### config.mk
export PLATFORM = asap7
export DESIGN_NAME = dac_sample_arbiter
export DESIGN_NICKNAME = d
export VERILOG_FILES = /design/src/rtl/dac_sample_arbiter.sv
export SDC_FILE = /design/constraint.sdc
export NUM_CORES = 1
export LEC_CHECK = 0
export BUFFER_PORTS_ARGS = -buffer_cell BUFx2_ASAP7_75t_R
export CAP_MARGIN = 20
export CORE_MARGIN = 2.5
export CORE_UTILIZATION = 49
export CORNER = BC
export CTS_BUF_LIST = BUFx16f_ASAP7_75t_R
export CTS_CLUSTER_DIAMETER = 30
export CTS_CLUSTER_SIZE = 25
export DETAILED_ROUTE_END_ITERATION = 6
export GPL_ROUTABILITY_DRIVEN = 0
export GPL_TIMING_DRIVEN = 0
export HOLD_SLACK_MARGIN = 5.0
export PLACE_DENSITY = 0.85
export SYNTH_ARGS = -nofsm -noshare
export SYNTH_HDL_FRONTEND = slang
export SYNTH_SLANG_ARGS = --single-unit
### constraint.sdc
# times in ps, capacitances in fF
create_clock -name clk -period 220 [get_ports clk]
set_input_delay 66 -clock clk [delete_from_list [all_inputs] [get_ports clk]]
set_output_delay 66 -clock clk [all_outputs]
set_load 0.5 [all_outputs]
### src/rtl/dac_sample_arbiter.sv
// dac_sample_arbiter: shares one PWM DAC among NREQ requesters, arbitrating round-robin only at frame boundaries
//   clk       : system clock, rising edge
//   rst       : synchronous active-low reset
//   frame_end : one-cycle pulse at each PWM period boundary (DAC counter carry-out)
//   req       : per-requester request level, held until acked
//   data      : flattened samples, requester i at [i*WIDTH +: WIDTH]
//   ack       : one-hot, one-cycle pulse when a requester's sample is accepted
//   dac_data  : sample presented to the DAC (IDLE_LEVEL when no grant)
//   grant_id  : index of the current owner, 0 when idle
//   busy      : high while a grant is being held
module dac_sample_arbiter #(
    parameter int               NREQ        = 4,
    parameter int               WIDTH       = 8,
    parameter int               HOLD_FRAMES = 4,
    parameter logic [WIDTH-1:0] IDLE_LEVEL  = '0
) (
    input  logic                    clk,
    input  logic                    rst,
    input  logic                    frame_end,
    input  logic [NREQ-1:0]         req,
    input  logic [NREQ*WIDTH-1:0]   data,
    output logic [NREQ-1:0]         ack,
    output logic [WIDTH-1:0]        dac_data,
    output logic [$clog2(NREQ)-1:0] grant_id,
    output logic                    busy
);
    localparam int IW = $clog2(NREQ);
    localparam int CW = $clog2(HOLD_FRAMES + 1);
    typedef enum logic {IDLE, HOLD} state_t;
    state_t          state_q, state_d;
    logic [IW-1:0]   ptr_q, ptr_d, gid_q, gid_d, win, idx;
    logic [CW-1:0]   cnt_q, cnt_d;
    logic [NREQ-1:0] ack_q, ack_d;
    logic [WIDTH-1:0] dac_q, dac_d;
    logic            busy_q, busy_d, found, arb;
    // the last frame of a hold is the one where the count reaches HOLD_FRAMES-1
    assign arb = frame_end && (state_q == IDLE || cnt_q == CW'(HOLD_FRAMES - 1));
    // first set request at or after the pointer, wrapping
    always_comb begin
        found = 1'b0;
        win   = '0;
        idx   = '0;
        for (int k = 0; k < NREQ; k++) begin
            idx = IW'((int'(ptr_q) + k) % NREQ);
            if (!found && req[idx]) begin
                found = 1'b1;
                win   = idx;
            end
        end
    end
    always_ff @(posedge clk) begin
        if (!rst) begin
            state_q <= IDLE;
            ptr_q   <= '0;
            cnt_q   <= '0;
            ack_q   <= '0;
            dac_q   <= IDLE_LEVEL;
            gid_q   <= '0;
            busy_q  <= 1'b0;
        end else begin
            state_q <= state_d;
            ptr_q   <= ptr_d;
            cnt_q   <= cnt_d;
            ack_q   <= ack_d;
            dac_q   <= dac_d;
            gid_q   <= gid_d;
            busy_q  <= busy_d;
        end
    end
    always_comb begin
        state_d = arb ? (found ? HOLD : IDLE) : state_q;
        ptr_d   = (arb && found) ? IW'((int'(win) + 1) % NREQ) : ptr_q;
        cnt_d   = arb ? '0 : (frame_end ? cnt_q + 1'b1 : cnt_q);
    end
    always_comb begin
        ack_d  = (arb && found) ? NREQ'(1) << win : '0;
        dac_d  = arb ? (found ? data[int'(win)*WIDTH +: WIDTH] : IDLE_LEVEL) : dac_q;
        gid_d  = arb ? (found ? win : '0) : gid_q;
        busy_d = arb ? found : busy_q;
    end
    assign ack      = ack_q;
    assign dac_data = dac_q;
    assign grant_id = gid_q;
    assign busy     = busy_q;
endmodule

==> impl_results.md, run 1 <==
- GRT Residual Overflow: 0
- NumNets Final: 238
- Syn Std Cell Area: about 17 um2
- Drt wl/cell: between 1.5 and 2 um
- Vias in the first global route: roughly 1500
- Core area: around 33 um2
- Number of max-cap violations: 0
- Initial DRC count: 50
- Dpl hpwl: about 400 um
- Detailed Routing Iterations Pass 1: 3
- Die width: ~11 um
- # clock sinks: 20
- Drt via density: 6.158
- Worst slew pin tran: around 46 ps
- Die span in y: between 10 and 15 um
- Slew HR: a little under nine tenths
- Synth unique cells: 24
- Most frequent cells in the layout: BUFx2, INVx1, AND2x2
- Seq. cell area: approximately 5.8 um2
- Hold Slack: ~36 ps
- Detail Route Antenna Nets: 0
- Largest net degree at the start of global routing: 12
- Synthesized instance count: approximately 140
- Fmax: around 5.2 GHz
- Layout Skew: approximately 1.0 ps
- Final Max Slew Viols: 0
- Largest family of logic cells by synthesized area: compound AO/OA/AOI/OAI gates
- RSZ-0062 raised after global routing: no
- Compound-cell area share of the yosys netlist: 32.11%
- Yosys reg bits: 20
- Hold Crit Class: reg2reg
- Drt total wl: roughly 470 um
- Clk slew on worst S/H paths: roughly 8.1 ps
- Most common cell after layout, fill and taps aside: BUFx2
- Inserted Diodes: 0
- H-Tree Depth: 1
- Clock tree buffer depth: 2
- Post-route setup slack: between 20 and 30 ps
- Drc violations: 0
- End-of-flow core utilization: between 70% and 80%
- Data arrival, critical path: about 210 ps
- Critical Path Fanout Max: 10
- Num CTS Buffers: 3
- Via Count: roughly 1500
- Fin crit period: a little under 200 ps
- PwrDens: a little over 20000 nW/um2
- Critical Path End Type: flop
- Die footprint: about 120 um2
- Fillers: around 170
- Yosys warns: 1
- Share of layout cells above drive strength 1: ~49%
- Critical Path RT: about 240 ps
- Skew-Pair Late Insertion Delay: ~28 ps
- Syn Nets: around 180
- Crit start category: flop
- # rows: 21
- Avg Cell Area, Syn: ~0.12 um2
- Multi-input gate area: about 10 um2
- Seq/Total Area, Yosys: 33.44%
- Simple-Gate Fraction of Synth Area: around a quarter
- Gr usage total: under 10%
- Post_cts resized: 0
- Leakage power: between 10 and 15 nW
- Initial Util: a little over half
- Post-synthesis adder-cell area fraction: 0%
- Period utilization: slightly below 90%
- Root buffer cell: BUFx16f
- Port bufs: 52
- Area delta synth->final: 34.61%
- Pre-CTS setup slack: -2.473 ps
- First-pass GRT wire length: 713 um
- Final setup viols: 0
- Hold Violations, Final: 0
- Run status: finished, final reports clean
- Setup bufs post-CTS: 0
- Hold_buf cts: 0
- IO Count: 54
- XOR/XNOR share of the synthesized area: roughly 1.9%
- Worst IR Drop VDD: about 14 mV
- CTS tree: done
- Crit Path Class: reg2reg
worst max-delay path, stage by stage (launching register included):
cell and delay (ps):
DFFHQNx1 48, AND2x2 23, AO21x1 18, AOI22x1 19
BUFx2 26, AND3x1 24, AO221x2 23
path summary, 6_finish.rpt:
path                                               start                       end  slack (ps)  cells past startpoint
worst max-delay path               ptr_q[1]$_SDFFE_PN0P_  dac_data[5]$_SDFFE_PN0P_          27                      6
worst min-delay path            grant_id[0]$_SDFFE_PN0P_  grant_id[0]$_SDFFE_PN0P_          36                      1
worst max register to register     ptr_q[1]$_SDFFE_PN0P_  dac_data[5]$_SDFFE_PN0P_          27                      6
worst min register to register  grant_id[0]$_SDFFE_PN0P_  grant_id[0]$_SDFFE_PN0P_          36                      1
Yosys cell counts:
library cell | instances | area (um2)
INVx1 | 23 | 1.006
AND2x2 | 21 | 1.837
DFFHQNx1 | 20 | 5.832
AO22x1 | 14 | 1.837
NOR2x1 | 10 | 0.8748
AO21x1 | 9 | 0.7873
AO221x2 | 8 | 1.283
AND3x1 | 6 | 0.5249
BUFx2 | 4 | 0.2916
OA211x2 | 4 | 0.4666
AND4x1 | 3 | 0.3062
NAND2x1 | 3 | 0.2624
OAI21x1 | 3 | 0.3499
BUFx6f | 2 | 0.2916
OA21x2 | 2 | 0.2041
OR3x1 | 2 | 0.1750
AO221x1 | 1 | 0.1458
AO32x1 | 1 | 0.1166
AOI21x1 | 1 | 0.1166
AOI22x1 | 1 | 0.1458
OAI22x1 | 1 | 0.1458
OR4x1 | 1 | 0.1021
XNOR2x1 | 1 | 0.1750
XOR2x2 | 1 | 0.1604
cells by family (layout without fill, tap and decap cells):
logic type	Yosys count	after routing
AOI/OAI and AO/OA	45	45
DFF	20	20
buffers and inverters	29	85
and+or+nand+nor	46	46
xor gates and xnor gates	2	2
flip-flops by register name, summed over array words and instances (netlist names):
register	cells
cnt_q	3
dac_data	8
ack	4
grant_id	2
ptr_q	2
state_q	1
metal layers:
layer,global-route usage (%),wire [um],up-vias
M7,0,0,-
M5,4.304,70,0
M2,8.233,145,739
M6,0,0,0
M1,-,-,608
M4,2.906,56,38
M3,7.690,193,93
where the power goes:
part / switching, mW / total, mW / leakage (nW) / internal [mW]
Combinational: 0.0559 / 0.129 / 9.53 / 0.0731
Sequential: 0.0108 / 0.170 / 3.26 / 0.159
Clock: 0.0552 / 0.181 / 1.01 / 0.126
metrics by stage:
step	area, um2	instances	total power, mW	setup TNS [ps]
CTS	23.47	240	0.4808	0
global route	23.47	240	0.4928	0
detailed placement	22.45	236	0.3016	-2.473
finish	23.47	240	0.4797	0
floorplan	17.44	142	0.2645	0
global placement	22.45	236	0.2993	-0.1281
final cells by class:
class                           count  share of cell area [%]
Multi-Input combinational cell     93                   42.67
Sequential cell                    20                   24.84
Timing Repair Buffer               52                   16.15
Tap cell                           42                   5.217
Inverter                           23                   4.286
Clock buffer                        3                   4.099
Buffer                              6                   2.484
Clock inverter                      1                  0.2484
(Power assumes the default switching activity.)
==> run 2, diff against run 1 <==
ABC_AREA = 1   (was unset)
BUFFER_PORTS_ARGS = unset   (was -buffer_cell BUFx2_ASAP7_75t_R)
CORE_UTILIZATION = 55   (was 49)
DONT_BUFFER_PORTS = 1   (was unset)
PLACE_DENSITY = 0.78   (was 0.85)
clock period = 195 ps   (was 220 ps; I/O delays follow)
==> run 2 against run 1 <==
Net effect:
- the run now ends with setup timing unresolved
- non-clock buffer count fell by 22
- register-to-register slack lost 69 ps
- combinational power grew to 6.7 times the previous value
- first-iteration DRC count fell by 72%
- utilization grew 2.5 points
- critical endpoint is now ptr_q[1]$_SDFFE_PN0P_
- largest cell class unchanged
- total power rose to 2.7 times the previous value
- cell count is 22% higher
- maximum frequency fell by 19%
- routed wire length grew 23%
- sequential share of layout area down 6.5 points
- largest power group is now combinational logic
==> impl_results.md, run 2 <==
- GRT Residual Overflow: 0
- PwrDens: ~40000 nW/um2
- Fillers: ~200
- Psw: between 0.5 and 0.6 mW
- Fmax: ~4.2 GHz
- R2R cell count: 13
- Num CTS Buffers: 3
- Yosys warns: 1
- Fin crit period: 237.2 ps
- Syn Std Cell Area: roughly 25 um2
- Hold_buf cts: 0
- Seq pwr share: roughly 18%
- Switching share of power: approximately 43%
- Hold Violations, Final: 0
- Syn Nets: between 200 and 300
- RSZ-0062 raised after global routing: yes
- Initial DRC count: 14
- Post-layout instance area: 31.87 um2
- Drt wl/cell: approximately 2.0 um
- Leakage power: ~21 nW
- Slowest stage cell, crit path: DFFHQNx1
- Most frequent cell after synthesis: INVx1
- Vias in the first global route: 1684
- Drc violations: 0
- Die width: approximately 12 um
- Area contributors post-synth: DFFHQNx1, NAND2x1, OAI21x1
- Die footprint: 139.4 um2
- Asr flop ratio synth: 0%
- Via Count: 1803
- Internal power: ~0.74 mW
- Avg Cell Area, Syn: ~0.12 um2
- First-pass GRT wire length: between 800 and 900 um
- Run status: complete, but fails checks
- Skew-Pair Late Insertion Delay: roughly 28 ps
- Inserted Diodes: 0
- Worst IR Drop VDD: around 13 mV
- Period utilization: 121.6%
- Synthesized instance count: ~210
- Clock power share: around 16%
- Port bufs: 0
- Setup_tns: -551.1 ps
- Number of max-cap violations: 0
- Final Max Slew Viols: 0
- Share of layout cells above drive strength 1: between 30% and 40%
- Data arrival, critical path: 256 ps
- Yosys reg bits: 20
- CTS tree: done
- Die span in y: 11.81 um
- Placed cell areas: 27.13 um2
- Area leader, netlist: DFFHQNx1
- Largest register FFs: 8
- Dpl hpwl: about 440 um
- Multi-input gate area: approximately 18 um2
- Worst slew pin tran: ~37 ps
- Crit-path max cell delay: 37 ps
- Violated checks: setup timing
- Hold Path Stages: 1
- Ys flop type: DFFHQNx1
- Root buffer cell: BUFx16f
- Hold Crit Class: in2reg
- Layout Skew: 0.9240 ps
- NumNets Final: around 290
- Area delta synth->final: 25.13%
- Detailed Routing Iterations Pass 1: 4
- Seq. cell area: approximately 5.8 um2
- Clock tree buffer depth: 2
- Critical Path Fanout Max: 8
- Slew HR: about nine tenths
- Critical Path End Type: flop
- Cell mode on critical path: NAND2x2
- Critical path, cell by cell: BUFx6f, BUFx12f, NOR2x2, NOR2x1, NAND2x2, OAI21x1, NAND2x2, NAND2x2, NAND2x2, BUFx6f, AND3x4, INVx3, NAND2x2
- Final setup viols: 16
- Most common cell after layout, fill and taps aside: INVx1
- Core area: roughly 44 um2
- Detail Route Antenna Nets: 0
- Crit Path Class: reg2reg
- # rows: 24
- IO Count: between 50 and 60
- Crit start category: flop
- Largest net degree at the start of global routing: 13
- Drt total wl: ~570 um
- Synth unique cells: 29
- Clk slew on worst S/H paths: slightly above 8 ps
- # clock sinks: 20
- Most frequent cells in the layout: INVx1, NAND2x1, OAI21x1
- Initial Util: 58.23%
- Post-synth top cells: INVx1, NAND2x1, OAI21x1, DFFHQNx1, NOR2x1
- Post-route setup slack: -42.17 ps
- Hold Slack: about 36 ps
- Top-area cell type share of the netlist area: 22.90%
- H-Tree Depth: 1
- Gr usage total: under 10%
- Critical Path RT: around 210 ps
- Seq/Total Area, Yosys: around 23%
- Gate power share: between 60% and 70%
- Drt via density: ~6
- Pre-CTS setup slack: -58.63 ps
[run 2: cell count changes after synthesis, sizes merged, moves of 13 or more]
cell / delta
AO22: -14
AOI21: +15
AND2: -13
NAND2: +38
OAI21: +21
INV: +15
[run 2: path summary, 6_finish.rpt]
check / from / to / slack [ps]
worst max register to register: ptr_q[0]$_SDFFE_PN0P_ / ptr_q[1]$_SDFFE_PN0P_ / -42
worst max-delay path: ptr_q[0]$_SDFFE_PN0P_ / ptr_q[1]$_SDFFE_PN0P_ / -42
worst min-delay path: rst / grant_id[1]$_SDFFE_PN0P_ / 36
worst min register to register: cnt_q[2]$_SDFFE_PP0P_ / cnt_q[2]$_SDFFE_PP0P_ / 42
[run 2: layer usage]
| layer | track usage, % | vias to the layer above | routed length [um] |
|---|---|---|---|
| M1 | - | 734 | - |
| M4 | 3.413 | 36 | 74 |
| M7 | 0 | - | 0 |
| M3 | 8.561 | 93 | 250 |
| M5 | 2.629 | 0 | 58 |
| M2 | 8.928 | 940 | 190 |
| M6 | 0 | 0 | 0 |
[run 2: power by group through the flow]
| stage | Sequential (mW) | Combinational (mW) | Clock [mW] |
|---|---|---|---|
| after floorplan | 0.232 | 0.619 | 0 |
| after global placement | 0.232 | 0.667 | 0 |
| after detailed placement | 0.233 | 0.670 | 0 |
| after CTS | 0.229 | 0.787 | 0.207 |
| after global routing | 0.230 | 0.898 | 0.211 |
| final | 0.229 | 0.862 | 0.206 |
[run 2: cell families (layout without fill, tap and decap cells)]
logic type | Yosys count | in the layout | share of synthesized area [%]
compound gates | 52 | 52 | 25.07
xor+xnor | 2 | 2 | 1.317
simple gates | 92 | 92 | 38.98
buf+inv | 47 | 79 | 11.73
flops | 20 | 20 | 22.90
[run 2: through the flow]
step | total power, mW | instances | util (%)
after floorplan | 0.8502 | 213 | -
final | 1.297 | 293 | 72.87
after detailed placement | 0.9030 | 261 | 62.03
after global routing | 1.339 | 293 | 72.87
after global placement | 0.8989 | 261 | 62.03
after CTS | 1.222 | 281 | 69.20
[run 2: critical path, delay by kind of cell, from the launching register on]
family	cells	cell delay (ps)
simple gates	8	109
buf+inv	4	60
flops	1	37
compound gates	1	16
[run 2: layout make-up]
type / instances / share of cell area (%)
plain buffers: 9 / 4.529
clock buffers: 3 / 3.019
clock inverters: 1 / 0.2287
inverters: 38 / 5.672
multi-input cells: 146 / 55.22
flip-flops and latches: 20 / 18.30
well taps: 48 / 4.392
repair buffers: 27 / 8.463
repair inverters: 1 / 0.1830
[run 2: timing repair]
| action | 4_1_cts | 5_1_grt |
|---|---|---|
| hold endpoints to repair | 0 | 0 |
| gates cloned | 3 | 1 |
| setup buffers | 13 | 11 |
| gates resized for setup | 12 | 12 |
| endpoints found under the setup margin | 17 | 17 |
| pin swaps | 17 | 14 |
==> run 3, diff against run 2 <==
PLACE_DENSITY = 0.77   (was 0.78)
==> run 3 against run 2 <==
Net effect:
- highest routed layer unchanged
- critical endpoint is now dac_data[6]$_SDFFE_PN0P_
- clock power hardly changed
- sequential share of layout area up 0.11 points
- the run still ends with setup timing unresolved
- hold slack lost 0.70 ps
==> impl_results.md, run 3 (synthesized netlist as in run 2, its figures left out) <==
- # rows: 24
- Gr usage total: between 5 and 6%
- Hold path start: rst
- Clock tree buffer depth: 2
- Worst IR Drop VDD: approximately 9.3 mV
- Violated checks: setup timing
- Layout Skew: ~1.4 ps
- Worst hold endpoint: grant_id[1]$_SDFFE_PN0P_
- Detailed Routing Iterations Pass 1: 2
- Number of max-cap violations: 0
- First-pass GRT wire length: a little over 900 um
- Clock power share: between 15 and 20%
- Skew-Pair Late Insertion Delay: roughly 29 ps
- NumNets Final: between 200 and 300
- Port bufs: 0
- Post-layout instance area: about 32 um2
- Post-route setup slack: -43.22 ps
- Crit Path Class: reg2reg
- Hold Crit Class: in2reg
- IO Count: 54
- Hold_buf cts: 0
- Gate power share: 66.4%
- Drt total wl: slightly above 600 um
- Fin crit period: roughly 240 ps
- CTS tree: done
- Clk slew on worst S/H paths: ~8.3 ps
- Initial DRC count: 23
- Crit-path max cell delay: 37 ps
- Die width: roughly 12 um
- Final Max Slew Viols: 0
- # clock sinks: 20
- Critical path, cell by cell: BUFx6f, BUFx12f, BUFx12f, NOR2x2, NOR2x2, NAND2x2, OAI21x1, NAND2x2, NAND2x2, NAND2x2, BUFx6f, AND2x2, OAI21x1, OAI21x1
- Run status: complete, but fails checks
- Hold Violations, Final: 0
- Critical Path End Type: flop
- Inserted Diodes: 0
- Die footprint: about 140 um2
- Most frequent cells in the layout: INVx1, NAND2x1, OAI21x1
- Detail Route Antenna Nets: 0
- Crit start category: flop
- Area delta synth->final: 24.39%
- Worst slew pin tran: 39.45 ps
- Initial Util: approximately three fifths
- Core area: approximately 44 um2
- Setup_tns: -573.8 ps
- End-of-flow core utilization: 72.43%
- Root buffer cell: BUFx16f
- Drt via density: between 6 and 7
- Cell mode on critical path: NAND2x2
- Share of layout cells above drive strength 1: 31.84%
- PwrDens: between 40000 and 50000 nW/um2
- GRT Residual Overflow: 0
- Switching share of power: a little over two fifths
- H-Tree Depth: 1
- Fmax: approximately 4.2 GHz
- Critical Path Fanout Max: 6
- Period utilization: 122.2%
- Via Count: between 1500 and 2000
- Num CTS Buffers: 3
- Drc violations: 0
- Internal power: 0.7366 mW
- M2 WL: 190 um
- Final setup viols: 17
- Slew HR: 87.67%
- Seq pwr share: between 15 and 20%
- Critical R2R Launch: ptr_q[0]$_SDFFE_PN0P_
- Reg-to-reg slack, setup: -43 ps
- RSZ-0062 raised after global routing: yes
- Leakage power: approximately 22 nW
- Largest register FFs: 8
- Psw: approximately 0.56 mW
- WL M3: about 270 um
- Top Metal Used: M5
- Drt wl/cell: between 2 and 2.5 um
- Die span in y: about 12 um
- R2R cell count: 14
- Critical Path RT: around 210 ps
- Largest net degree at the start of global routing: 13
- M4 Routed Length: slightly above 80 um
- Slowest stage cell, crit path: DFFHQNx1
- R2R Path End: dac_data[6]$_SDFFE_PN0P_
- Placed cell areas: 27.13 um2
- Data arrival, critical path: 256 ps
- Vias in the first global route: 1878
- Dpl hpwl: around 470 um
- Hold Path Stages: 1
-- run 3: cell types whose count changed in the layout (fill, tap and decap cells not counted), moves of 2 or more --
| cell | before | now |
|---|---|---|
| NAND2x1 | 28 | 32 |
| NOR2x2 | 9 | 7 |
| NAND2x2 | 13 | 9 |
| INVx1 | 34 | 32 |
| NOR2x1 | 12 | 14 |
-- run 3: final cells by class --
class,count,area (um2)
Fill cell,232,12.06
Sequential cell,20,5.832
Clock inverter,1,0.07290
Timing Repair inverter,1,0.08748
Inverter,38,1.852
Tap cell,48,1.400
Buffer,9,1.443
Timing Repair Buffer,27,2.858
Multi-Input combinational cell,146,17.18
Clock buffer,3,0.9623
-- run 3: layer usage --
metal | global-route usage (%) | up-vias
M7 | 0 | -
M6 | 0 | 0
M5 | 2.659 | 0
M4 | 3.818 | 38
M3 | 10.37 | 118
M2 | 9.448 | 963
M1 | - | 735
-- run 3: power groups by stage --
stage	sequential [mW]	clock, mW	combinational (mW)
2_1_floorplan	0.232	0	0.619
3_3_place_gp	0.232	0	0.662
3_5_place_dp	0.233	0	0.675
4_1_cts	0.229	0.208	0.836
5_1_grt	0.231	0.213	0.899
6_report	0.229	0.208	0.864
-- run 3: how the worst max path moves through the flow --
stage                                     start                       end  slack [ps]  depth (start not counted)
after floorplan           ptr_q[0]$_SDFFE_PN0P_     ptr_q[1]$_SDFFE_PN0P_         -43                         12
after global placement    ptr_q[0]$_SDFFE_PN0P_  dac_data[3]$_SDFFE_PN0P_         -57                         12
after detailed placement  ptr_q[0]$_SDFFE_PN0P_  dac_data[6]$_SDFFE_PN0P_         -61                         12
after CTS                 ptr_q[0]$_SDFFE_PN0P_  dac_data[6]$_SDFFE_PN0P_         -41                         14
after global routing      ptr_q[0]$_SDFFE_PN0P_  dac_data[6]$_SDFFE_PN0P_         -53                         14
final                     ptr_q[0]$_SDFFE_PN0P_  dac_data[6]$_SDFFE_PN0P_         -43                         14
-- run 3: worst max-delay path: cells and delay by family, from the launching register on --
family          cells  cell delay [ps]
simple gates        7               89
buf+inv             4               64
flops               1               37
compound gates      3               32
-- run 3: repair_timing --
action	4_1_cts	5_1_grt
gates resized for setup	22	0
setup endpoints to repair	17	17
cloned	3	0
pin swaps	17	9
setup buffers	21	4
-- run 3: per-stage QoR --
| stage | total power, mW | hold WS (ps) | worst slack, ps | cells |
|---|---|---|---|---|
| floorplan | 0.8502 | 40.12 | -43.08 | 213 |
| global placement | 0.8945 | 41.14 | -56.76 | 261 |
| detailed placement | 0.9079 | 42.20 | -61.10 | 261 |
| CTS | 1.273 | 34.39 | -41.14 | 289 |
| global route | 1.342 | 34.40 | -52.69 | 293 |
| finish | 1.301 | 34.94 | -43.22 | 293 |
